<file path="src/rtl/rom_arbiter.sv">
// rom_arbiter: shares one single-ported boot ROM between the fetch (imem) and load (dmem) ports
// Ports:
//   clock, reset         clock and asynchronous active-low reset
//   imem_valid/addr      fetch request pulse and address; imem_ready/rdata completion pulse and data
//   dmem_valid/addr      load request pulse and address;  dmem_ready/rdata completion pulse and data
//   rom_valid/instr/addr request to the ROM (instr=1 for fetch); rom_ready/rdata ROM completion
module rom_arbiter #(
    parameter int ADDR_W = 32
) (
    input  logic              clock,
    input  logic              reset,
    input  logic              imem_valid,
    input  logic [ADDR_W-1:0] imem_addr,
    output logic [31:0]       imem_rdata,
    output logic              imem_ready,
    input  logic              dmem_valid,
    input  logic [ADDR_W-1:0] dmem_addr,
    output logic [31:0]       dmem_rdata,
    output logic              dmem_ready,
    output logic              rom_valid,
    output logic              rom_instr,
    output logic [ADDR_W-1:0] rom_addr,
    input  logic [31:0]       rom_rdata,
    input  logic              rom_ready
);
    typedef enum logic {IDLE, WAIT} state_t;
    state_t state_q, state_d;
    logic owner_q, owner_d, last_q, last_d, pend_i_q, pend_i_d, pend_d_q, pend_d_d;
    logic [ADDR_W-1:0] addr_i_q, addr_i_d, addr_d_q, addr_d_d;
    logic busy, done, acc_i, acc_d, req_i, req_d, can_grant, gnt_i, gnt_d;
    logic [ADDR_W-1:0] cand_i, cand_d;
    // owner_q/last_q: 1 = fetch port, 0 = load port
    always_comb begin
        busy       = state_q == WAIT;
        done       = busy & rom_ready;
        // a valid on a port already pending or outstanding is dropped
        acc_i      = imem_valid & ~pend_i_q & ~(busy & owner_q);
        acc_d      = dmem_valid & ~pend_d_q & ~(busy & ~owner_q);
        req_i      = pend_i_q | acc_i;
        req_d      = pend_d_q | acc_d;
        cand_i     = pend_i_q ? addr_i_q : imem_addr;
        cand_d     = pend_d_q ? addr_d_q : dmem_addr;
        // reset gates the combinational issue path so outputs stay 0 in reset
        can_grant  = reset & (~busy | rom_ready);
        gnt_i      = can_grant & req_i & (~req_d | ~last_q);
        gnt_d      = can_grant & req_d & ~gnt_i;
        rom_valid  = gnt_i | gnt_d;
        rom_instr  = gnt_i;
        rom_addr   = gnt_i ? cand_i : gnt_d ? cand_d : '0;
        imem_ready = done & owner_q;
        dmem_ready = done & ~owner_q;
        imem_rdata = imem_ready ? rom_rdata : '0;
        dmem_rdata = dmem_ready ? rom_rdata : '0;
        pend_i_d   = ~gnt_i & req_i;
        pend_d_d   = ~gnt_d & req_d;
        addr_i_d   = (acc_i & ~gnt_i) ? imem_addr : addr_i_q;
        addr_d_d   = (acc_d & ~gnt_d) ? dmem_addr : addr_d_q;
        state_d    = (rom_valid | (busy & ~rom_ready)) ? WAIT : IDLE;
        owner_d    = rom_valid ? gnt_i : owner_q;
        last_d     = rom_valid ? gnt_i : last_q;
    end
    always_ff @(posedge clock or negedge reset) begin
        if (!reset) begin
            state_q  <= IDLE;
            owner_q  <= 1'b0;
            last_q   <= 1'b0;
            pend_i_q <= 1'b0;
            pend_d_q <= 1'b0;
            addr_i_q <= '0;
            addr_d_q <= '0;
        end else begin
            state_q  <= state_d;
            owner_q  <= owner_d;
            last_q   <= last_d;
            pend_i_q <= pend_i_d;
            pend_d_q <= pend_d_d;
            addr_i_q <= addr_i_d;
            addr_d_q <= addr_d_d;
        end
    end
endmodule

</file>
<file path="config.mk">
export PLATFORM = asap7
export DESIGN_NAME = rom_arbiter
export DESIGN_NICKNAME = d
export VERILOG_FILES = /design/src/rtl/rom_arbiter.sv
export SDC_FILE = /design/constraint.sdc
export NUM_CORES = 1
export LEC_CHECK = 0
export CORE_MARGIN = 1
export CORE_UTILIZATION = 45
export CORNER = WC
export DETAILED_ROUTE_END_ITERATION = 10
export DONT_BUFFER_PORTS = 1
export PLACE_DENSITY_LB_ADDON = 0.12
export SLEW_MARGIN = 10
export SYNTH_ARGS = -nofsm -noshare
export SYNTH_HDL_FRONTEND = slang
export SYNTH_SLANG_ARGS = --single-unit
</file>
<file path="constraint.sdc">
# times in ps, capacitances in fF
create_clock -name clock -period 1120 [get_ports clock]
set_input_delay 56 -clock clock [delete_from_list [all_inputs] [get_ports clock]]
set_output_delay 56 -clock clock [all_outputs]
set_load 5 [all_outputs]
</file>
# [Word level (Yosys, flattened, before mapping)]
# Cells that the tools add are included.
[word_totals] regBits=68 inputBits=101 out_inout_bits=100 wordCells=48
[classes] n_mux=7 bitwise=35
[op_table] op="32-bit two-way mux" n=6
[op_table] op="1-bit bitwise AND" n=19
[op_table] op="1-bit inverter" n=10
[op_table] op="1-bit OR" n=6
[op_table] op="1-bit two-way mux" n=1

# [Logic depth before layout (Yosys ltp)]
# Gate-level depths: netlist (run 1).
[logic_depth] depth_word=13 mapped_depth=7 mapped_depth_nobuf=4

# [Least setup slack after synthesis (run 1)]
# Ideal clock, no wire load.
[synth_timing] kind="register to output" start="register last_q" end="output rom_addr[10]" t_arrival_ps=378.7 t_required_ps=1064.0 setup_slack_ps=685.3 path_stages_with_launch=7 n_path_buf=3 cell_sequence="DFFASRHQNx1 -> OA21x2 -> OA21x2 -> BUFx3 -> BUFx2 -> AO32x1 -> BUFx2"
[synth_between] elab_chain_cells=12 elab_cells_between_ends=18 cone_classes="2 x mux; 16 x bitwise"
[synth_lines] element="start, declared" line="28" source="logic owner_q, owner_d, last_q, last_d, pend_i_q, pend_i_d, pend_d_q, pend_d_d;"
[synth_lines] element="start signal, assigned" line="74" source="last_q <= last_d;"
[synth_lines] element="1-bit inverter"
[synth_lines] element="1-bit bitwise AND"
[synth_lines] element="1-bit inverter"
[synth_lines] element="1-bit bitwise AND"
[synth_lines] element="1-bit OR"
[synth_lines] element="1-bit inverter"
[synth_lines] element="1-bit OR" line="45" source="gnt_i = can_grant & req_i & (~req_d | ~last_q);"
[synth_lines] element="1-bit bitwise AND" line="45"
[synth_lines] element="1-bit inverter" line="46" source="gnt_d = can_grant & req_d & ~gnt_i;"
[synth_lines] element="1-bit bitwise AND" line="46"
[synth_lines] element="32-bit two-way mux" line="49" source="rom_addr = gnt_i ? cand_i : gnt_d ? cand_d : '0;"
[synth_lines] element="32-bit two-way mux *" line="49"
[synth_lines] element="end, declared" line="22" source="output logic [ADDR_W-1:0] rom_addr,"
# Mark *: on every way between the ends. The rest lies on a longest branch, timed or not.

# [Worst setup path after layout (run 1)]
[layout_timing] start="register pend_i_q" end="output rom_addr[30]"
[layout_between] elab_chain_cells=10 elab_cells_between_ends=11 cone_classes="3 x mux; 8 x bitwise"
[layout_lines] element="start, declared" line="28"
[layout_lines] element="start signal, assigned" line="75" source="pend_i_q <= pend_i_d;"
[layout_lines] element="1-bit inverter" line="37" source="acc_i = imem_valid & ~pend_i_q & ~(busy & owner_q);"
[layout_lines] element="1-bit bitwise AND (2 in a row)" line="37"
[layout_lines] element="1-bit OR" line="39" source="req_i = pend_i_q | acc_i;"
[layout_lines] element="1-bit bitwise AND (2 in a row)" line="45"
[layout_lines] element="1-bit inverter" line="46"
[layout_lines] element="1-bit bitwise AND" line="46"
[layout_lines] element="32-bit two-way mux" line="49"
[layout_lines] element="32-bit two-way mux *" line="49"
# Marked as above.

==> out/summary.txt, run 1 <==
clock buffer depth: 2
Yosys reg bits: 68
Setup WS pre-CTS: 406 ps
CP arrival: 755 ps
final setup margin: 309 ps
status: finished clean
Worst-Skew Late Latency: 89 ps
vias in the first global route: 5540
reg-to-reg slack, setup: 420 ps
worst r2r src: pend_i_q
Critical Path Start Type: register
top post-synthesis cells by area: DFFASRHQNx1 35%, AO21x1 7.7%, AND2x2 7.6%
Unique masters post-synth: 22
number of DRC markers in iteration 0: 131
power per cell area: 4630 nW/um^2
critical path endpoint category: output port
total gr overflow: 0
FF-to-FF End: addr_i_q[17]
# H-tree levels: 3
Mapped Avg Cell Area: 0.139 um^2
yosys warns: 1
Avg Vias per Cell: 7.53
FMAX: 1.23 GHz
Post-CTS Hold Buffers: 128
Max-slew headroom: 17.6%
final hold vios: 0
TNS Setup: 0 ps
TritonRoute pass-1 iters: 3
worst min path class: in -> async
core area: 162 um^2
worst setup path category: reg -> out
drt wl/cell: 2.41 um
RSZ-0062 raised after global routing: no
Fill cells: 920
Synth top area share: 34.6%
transition time at the pin with the least slew margin: 264 ps
Area Overhead vs Synth: 12.8%
largest net degree at the start of global routing: 69
Final Setup Violations: 0
R2R cell count: 7
Syn Inst Count: 538
die width: 14.9 um
CTS Buf Count: 9
Port Buffers: 0
via count: 5800
synthesized area: 74.5 um^2
fin crit period: 811 ps
Crit path required time: 1064 ps
GP Congestion: 0.556
largest area contributor in the netlist: DFFASRHQNx1
DIE AREA: 221 um^2
CTS tree: built
Core Util, Final: 51.8%
CTS sink count: 68
clock skew: 4.99 ps
worst-path maximum fanout: 66
pins over their slew limit: 0
Chip Height: 14.9 um
postcts setup bufs: 0
Post-Route WL: 1.86 mm
Core Rows: 47
Antenna Cells: 0
Nets: 773
Max-Cap Viols: 0
I/O pins: 201
Tcrit/Tclk final: 72.4%
post-route ant nets: 0
Tot GR Track Use: 10.1%
Initial Util: 45.9%
worst-case vdd ir drop: 0.00158 V
share of layout cells above drive strength 1: 34.8%
clock slew at reported path FFs: 33 ps
first-pass GRT wire length: 2.89 mm
Post-DP HPWL: 1.18 mm
drt drc: 0
Seq/Total Area, Yosys: 34.6%
P_leak: 828 nW
Root Buffer: BUFx4
[power breakdown]
| group | internal (mW) | switching (mW) |
|---|---|---|
| clock | 0.0189 | 0.0191 |
| sequential | 0.0975 | 0.0243 |
| combinational | 0.0851 | 0.143 |
| total | 0.201 | 0.187 |
[kinds of logic after synthesis]
| group | Yosys count | synth area share, % |
|---|---|---|
| AO/OA/AOI/OAI | 208 | 33.8 |
| buffers and inverters | 95 | 11.8 |
| flip-flops | 68 | 34.6 |
| other | 1 | 0.0587 |
| AND/OR/NAND/NOR | 166 | 19.8 |
[worst max path at each step]
| stage | start | to | slack, ps | cells after the start |
|---|---|---|---|---|
| after detailed placement | pend_i_q | rom_addr[30] | 406 | 6 |
| after floorplan | last_q | rom_addr[10] | 685 | 6 |
| final | pend_i_q | rom_addr[30] | 309 | 6 |
| after global routing | pend_i_q | rom_addr[30] | 275 | 6 |
| after global placement | pend_i_q | rom_addr[30] | 409 | 6 |
| after CTS | pend_i_q | rom_addr[30] | 301 | 6 |
[layer usage]
layer	track usage [%]	part of all wire, %	wire [um]	up-vias
M4	3.75	11	205	115
M5	4.95	6.8	127	2
M3	19.0	46	853	440
M1	-	-	-	2061
M7	0	0	0	-
M2	21.9	36	669	3182
M6	0	0	0	0
[state kept, by name, indices dropped and copies added, names as in the netlist]
signal	cells
addr_d_q	32
addr_i_q	32
pend_i_q	1
busy	1
pend_d_q	1
last_q	1
[synth_stat cells (all sizes together)]
cell / count
AND2: 65
AND3: 2
AO21: 66
AO32: 32
AOI21: 33
AOI211: 32
BUF: 88
DFFASRHQN: 68
INV: 7
NAND2: 34
NOR2: 64
NOR3: 1
OA21: 5
OA211: 2
OA31: 1
OAI21: 5
OAI22: 32
TIEHI: 1
[layout by cell type (no fill, tap or decap), drive strengths merged]
cell type | synthesis | routed
AND2 | 65 | 65
AND3 | 2 | 2
AO21 | 66 | 66
AO32 | 32 | 32
AOI21 | 33 | 33
AOI211 | 32 | 32
BUF | 88 | 158
DFFASRHQN | 68 | 68
INV | 7 | 8
NAND2 | 34 | 34
NOR2 | 64 | 64
NOR3 | 1 | 1
OA21 | 5 | 5
OA211 | 2 | 2
OA31 | 1 | 1
OAI21 | 5 | 5
OAI22 | 32 | 32
TIEHI | 1 | 68
[cell type report]
type	instances	area, um^2	area share, %
multi-input combinational	374	39.9	47.5
sequential	68	25.8	30.7
timing repair buffer	144	10.7	12.8
tie	68	2.97	3.54
tap	94	2.74	3.26
clock buffer	14	1.52	1.80
inverter	7	0.321	0.382
clock inverter	1	0.0729	0.0867
[metrics by stage]
| step | power (mW) | instances | hold slack [ps] | area [um^2] |
|---|---|---|---|---|
| after floorplan | 0.348 | 605 | 27.8 | 77.4 |
| after global placement | 0.337 | 622 | 29.6 | 72.7 |
| after detailed placement | 0.338 | 622 | 30.1 | 72.7 |
| after CTS | 0.390 | 765 | -31.9 | 83.7 |
| after global routing | 0.404 | 770 | 1.67 | 84.1 |
| final | 0.389 | 770 | 2.38 | 84.1 |
[critical path: stages, from the launching register on]
cell,delay [ps]
DFFASRHQNx1,83
BUFx5,94
INVx1,63
OA211x2,72
NOR3x2,110
BUFx3,125
AO32x1,102
Power figures use the tool's default switching activity.
==> inputs of run 2 (changes only) <==
==> constraint.sdc (replaced) <==
# times in ps, capacitances in fF
create_clock -name clock -period 720 [get_ports clock]
set_input_delay 36 -clock clock [delete_from_list [all_inputs] [get_ports clock]]
set_output_delay 36 -clock clock [all_outputs]
set_load 5 [all_outputs]
==> out/summary.txt, run 2 (synthesized netlist as in run 1, its figures left out) <==
status: finished clean
largest net degree at the start of global routing: 69
DIE AREA: 221 um^2
worst setup path category: reg -> out
TNS Setup: 0 ps
pins over their slew limit: 0
share of layout cells above drive strength 1: 40.8%
P_leak: 914 nW
Port Buffers: 0
Crit path buffers/inverters: 1
Area Overhead vs Synth: 20.2%
CTS sink count: 68
CP arrival: 601 ps
Max-slew headroom: 14.6%
worst r2r src: pend_i_q
most common cell after layout, fill and taps aside: BUFx2
clock buffer depth: 2
Max-Cap Viols: 0
Tot GR Track Use: 10.3%
Placed Area: 73.0 um^2
WHS Endpoint: busy
Worst-Skew Late Latency: 92 ps
CTS Buf Count: 9
clock skew: 5.82 ps
reg-to-reg slack, setup: 136 ps
Reg area: 25.8 um^2
Slowest Stage Delay on Critical Path: 109 ps
Root Buffer: BUFx4
power per cell area: 7450 nW/um^2
worst min path class: in -> reg
drt drc: 0
GP Congestion: 0.555
FF-to-FF End: addr_i_q[31]
total gr overflow: 0
Post-CTS Hold Buffers: 129
most frequent cells in the layout: 205 x BUFx2, 68 x DFFASRHQNx1, 68 x TIEHIx1
core area: 162 um^2
TritonRoute pass-1 iters: 4
Final Setup Violations: 0
worst-path maximum fanout: 32
cell area after layout: 89.6 um^2
vias in the first global route: 5434
Nets: 841
final hold vios: 0
hold path cells: 4
Post-Route WL: 1.96 mm
Tcrit/Tclk final: 88.4%
Crit path required time: 684 ps
post-route ant nets: 0
R2R cell count: 7
Core Rows: 47
M4 routed WL: 270 um
I/O pins: 201
transition time at the pin with the least slew margin: 273 ps
drt wl/cell: 2.33 um
Levels on crit path: 5
postcts setup bufs: 0
Critical Path Start Type: register
Worst path top cell family by delay: compound AO/OA/AOI/OAI gates
top flop regs: addr_d_q: 32 flops, addr_i_q: 32 flops
RSZ-0062 raised after global routing: no
Multi-input gate area: 39.9 um^2
Slowest cell on crit path: DFFASRHQNx1
FMAX: 1.57 GHz
via count: 6111
M3 WL: 913 um
# H-tree levels: 3
clock slew at reported path FFs: 34 ps
min-delay src: rom_ready
CTS tree: built
die width: 14.9 um
Chip Height: 14.9 um
Avg Vias per Cell: 7.28
worst-case vdd ir drop: 0.00237 V
routed length on M2: 667 um
number of DRC markers in iteration 0: 126
Fill cells: 907
first-pass GRT wire length: 2.93 mm
fin crit period: 637 ps
critical-path cell list: OA21x2 > OA211x2 > NOR3x2 > BUFx6f > AO32x1
critical path endpoint category: output port
Initial Util: 45.9%
Antenna Cells: 0
Post-DP HPWL: 1.21 mm
[run 2: cell count changes in the layout (fill, tap and decap cells not counted), sizes merged]
cell  before  now
INV        8    9
BUF      158  226
[run 2: per-stage QoR]
stage	power, mW	instances	hold WS [ps]	setup slack, ps	utilization, %
finish	0.667	839	8.21	83.2	55.2
global route	0.694	839	0.148	55.7	55.2
floorplan	0.541	605	7.75	305	-
global placement	0.524	624	10.8	179	44.9
CTS	0.640	769	-56.2	91.0	52.0
detailed placement	0.527	624	11.0	175	44.9
[run 2: area by class of cell]
type	instances	share of cell area [%]
Tie cell	68	3.32
Clock inverter	2	0.179
Multi-Input combinational cell	374	44.5
Sequential cell	68	28.8
Inverter	7	0.358
Tap cell	94	3.06
Timing Repair Buffer	212	17.8
Clock buffer	14	1.95
[run 2: report_power, final]
part / internal (mW) / leakage (nW) / switching (mW)
Sequential: 0.152 / 172 / 0.0383
Combinational: 0.172 / 708 / 0.236
Clock: 0.0359 / 33.4 / 0.0326
[run 2: worst max path at each step]
stage / from / endpoint / slack (ps)
2_1_floorplan: last_q / rom_addr[10] / 305
3_3_place_gp: last_q / addr_d_q[4] / 179
3_5_place_dp: last_q / addr_d_q[2] / 175
4_1_cts: busy / rom_addr[30] / 91
5_1_grt: busy / rom_addr[30] / 56
6_report: busy / rom_addr[30] / 83
[run 2: tightest hold or removal path, stage by stage]
cell	delay (ps)
BUFx2	21
INVx1	13
BUFx2	28
AO21x1	29
[run 2: per-layer routing]
layer  part of all wire, %  GRT usage [%]
M7                       0              0
M6                       0              0
M5                     5.3           4.09
M4                      14           5.57
M3                      47           19.0
M2                      34           22.2
==> inputs of run 3 (changes only) <==
==> constraint.sdc (replaced) <==
# times in ps, capacitances in fF
create_clock -name clock -period 680 [get_ports clock]
set_input_delay 34 -clock clock [delete_from_list [all_inputs] [get_ports clock]]
set_output_delay 34 -clock clock [all_outputs]
set_load 5 [all_outputs]
==> out/summary.txt, run 3 (synthesized netlist as in run 1, its figures left out) <==
most frequent cells in the layout: 200 x BUFx2, 68 x DFFASRHQNx1, 68 x TIEHIx1
worst hold margin: 8.30 ps
Slowest cell on crit path: DFFASRHQNx1
Post-DP HPWL: 1.20 mm
clock slew at reported path FFs: 32 ps
FMAX: 1.69 GHz
critical-path cell list: OA21x2 > OA211x2 > NOR3x2 > BUFx6f > AO32x1
transition time at the pin with the least slew margin: 264 ps
worst min path class: in -> reg
reg-to-reg slack, setup: 146 ps
die width: 14.9 um
CP arrival: 559 ps
total gr overflow: 0
Post-Route WL: 2.00 mm
Port Buffers: 0
top flop regs: addr_d_q: 32 flops, addr_i_q: 32 flops
R2R cell count: 6
Final Setup Violations: 0
core area: 162 um^2
pins over their slew limit: 0
clock skew: 4.40 ps
FF-to-FF End: addr_d_q[1]
CTS Buf Count: 9
Core Rows: 47
worst r2r src: busy
DIE AREA: 221 um^2
# H-tree levels: 3
P_leak: 918 nW
Worst-Skew Late Latency: 90 ps
largest net degree at the start of global routing: 69
power per cell area: 7880 nW/um^2
Initial Util: 45.9%
CTS sink count: 68
Slowest Stage Delay on Critical Path: 109 ps
Chip Height: 14.9 um
worst-path maximum fanout: 65
Multi-input gate area: 39.9 um^2
Area Overhead vs Synth: 20.4%
post-route ant nets: 0
Tot GR Track Use: 10.5%
clock share of power: 9.9%
Psw: 0.327 mW
I/O pins: 201
Max-slew headroom: 17.6%
share of layout cells above drive strength 1: 40.7%
total power: 0.706 mW
Sw Ratio: 46.3%
status: finished clean
Tcrit/Tclk final: 87.3%
Root Buffer: BUFx4
Max-Cap Viols: 0
Critical Path Start Type: register
internal power: 0.378 mW
TritonRoute pass-1 iters: 4
number of DRC markers in iteration 0: 138
GP Congestion: 0.561
Antenna Cells: 0
WHS Endpoint: pend_i_q
first-pass GRT wire length: 2.98 mm
Worst path top cell family by delay: compound AO/OA/AOI/OAI gates
CTS tree: built
final hold vios: 0
clock buffer depth: 2
Nets: 840
RSZ-0062 raised after global routing: no
via count: 6085
most common cell after layout, fill and taps aside: BUFx2
worst-case vdd ir drop: 0.00228 V
hold path cells: 3
Crit path buffers/inverters: 1
Avg Vias per Cell: 7.26
combinational power share: 61.4%
final setup margin: 86.6 ps
drt wl/cell: 2.38 um
TNS Setup: 0 ps
Crit path required time: 646 ps
Setup WS pre-CTS: 181 ps
min-delay src: imem_valid
Core Util, Final: 55.2%
vias in the first global route: 5574
critical path endpoint category: output port
drt drc: 0
fin crit period: 593 ps
Fill cells: 922
Reg area: 25.8 um^2
Seq pwr share: 28.6%
worst setup path category: reg -> out
-- run 3: metal layers --
layer | share of wire, % | wire length, um | vias up | GRT usage (%)
M1 | - | - | 2196 | -
M2 | 35 | 691 | 3315 | 22.3
M3 | 47 | 942 | 462 | 19.6
M4 | 13 | 257 | 112 | 5.08
M5 | 5.2 | 104 | 0 | 4.51
M6 | 0 | 0 | 0 | 0
M7 | 0 | 0 | - | 0
-- run 3: tightest hold or removal path: stages --
cell	delay, ps
BUFx2	24
OA21x2	29
OA21x2	37
-- run 3: what timing repair did --
item | in CTS | in global routing
hold buffers | 129 | 70
endpoints found under the hold margin | 134 | 25
endpoints found under the setup margin | 0 | 0
setup buffers | 0 | 0
-- run 3: through the flow --
step | instance area, um^2 | std cells
CTS | 84.2 | 766
floorplan | 77.4 | 605
global route | 89.7 | 838
global placement | 72.7 | 621
finish | 89.7 | 838
detailed placement | 72.7 | 621
-- run 3: cell type report --
class / instances / share of cell area, %
inverters: 7 / 0.358
well taps: 94 / 3.06
clock buffers: 12 / 1.67
clock inverters: 4 / 0.390
multi-input cells: 374 / 44.5
repair buffers: 211 / 18.0
flip-flops and latches: 68 / 28.7
tie cells: 68 / 3.32
-- run 3: power by group through the flow --
stage,Sequential [mW],Clock (mW),Combinational (mW)
after floorplan,0.199,0,0.373
after global placement,0.203,0,0.352
after detailed placement,0.204,0,0.355
after CTS,0.202,0.0712,0.404
after global routing,0.205,0.0744,0.454
final,0.202,0.0702,0.434
-- run 3: how the worst max path moves through the flow --
| stage | depth (start not counted) | end | startpoint | slack, ps |
|---|---|---|---|---|
| 2_1_floorplan | 6 | rom_addr[10] | last_q | 267 |
| 3_3_place_gp | 5 | addr_d_q[2] | busy | 189 |
| 3_5_place_dp | 5 | addr_d_q[5] | busy | 181 |
| 4_1_cts | 5 | rom_addr[18] | busy | 103 |
| 5_1_grt | 5 | rom_addr[22] | busy | 70 |
| 6_report | 5 | rom_addr[22] | busy | 87 |
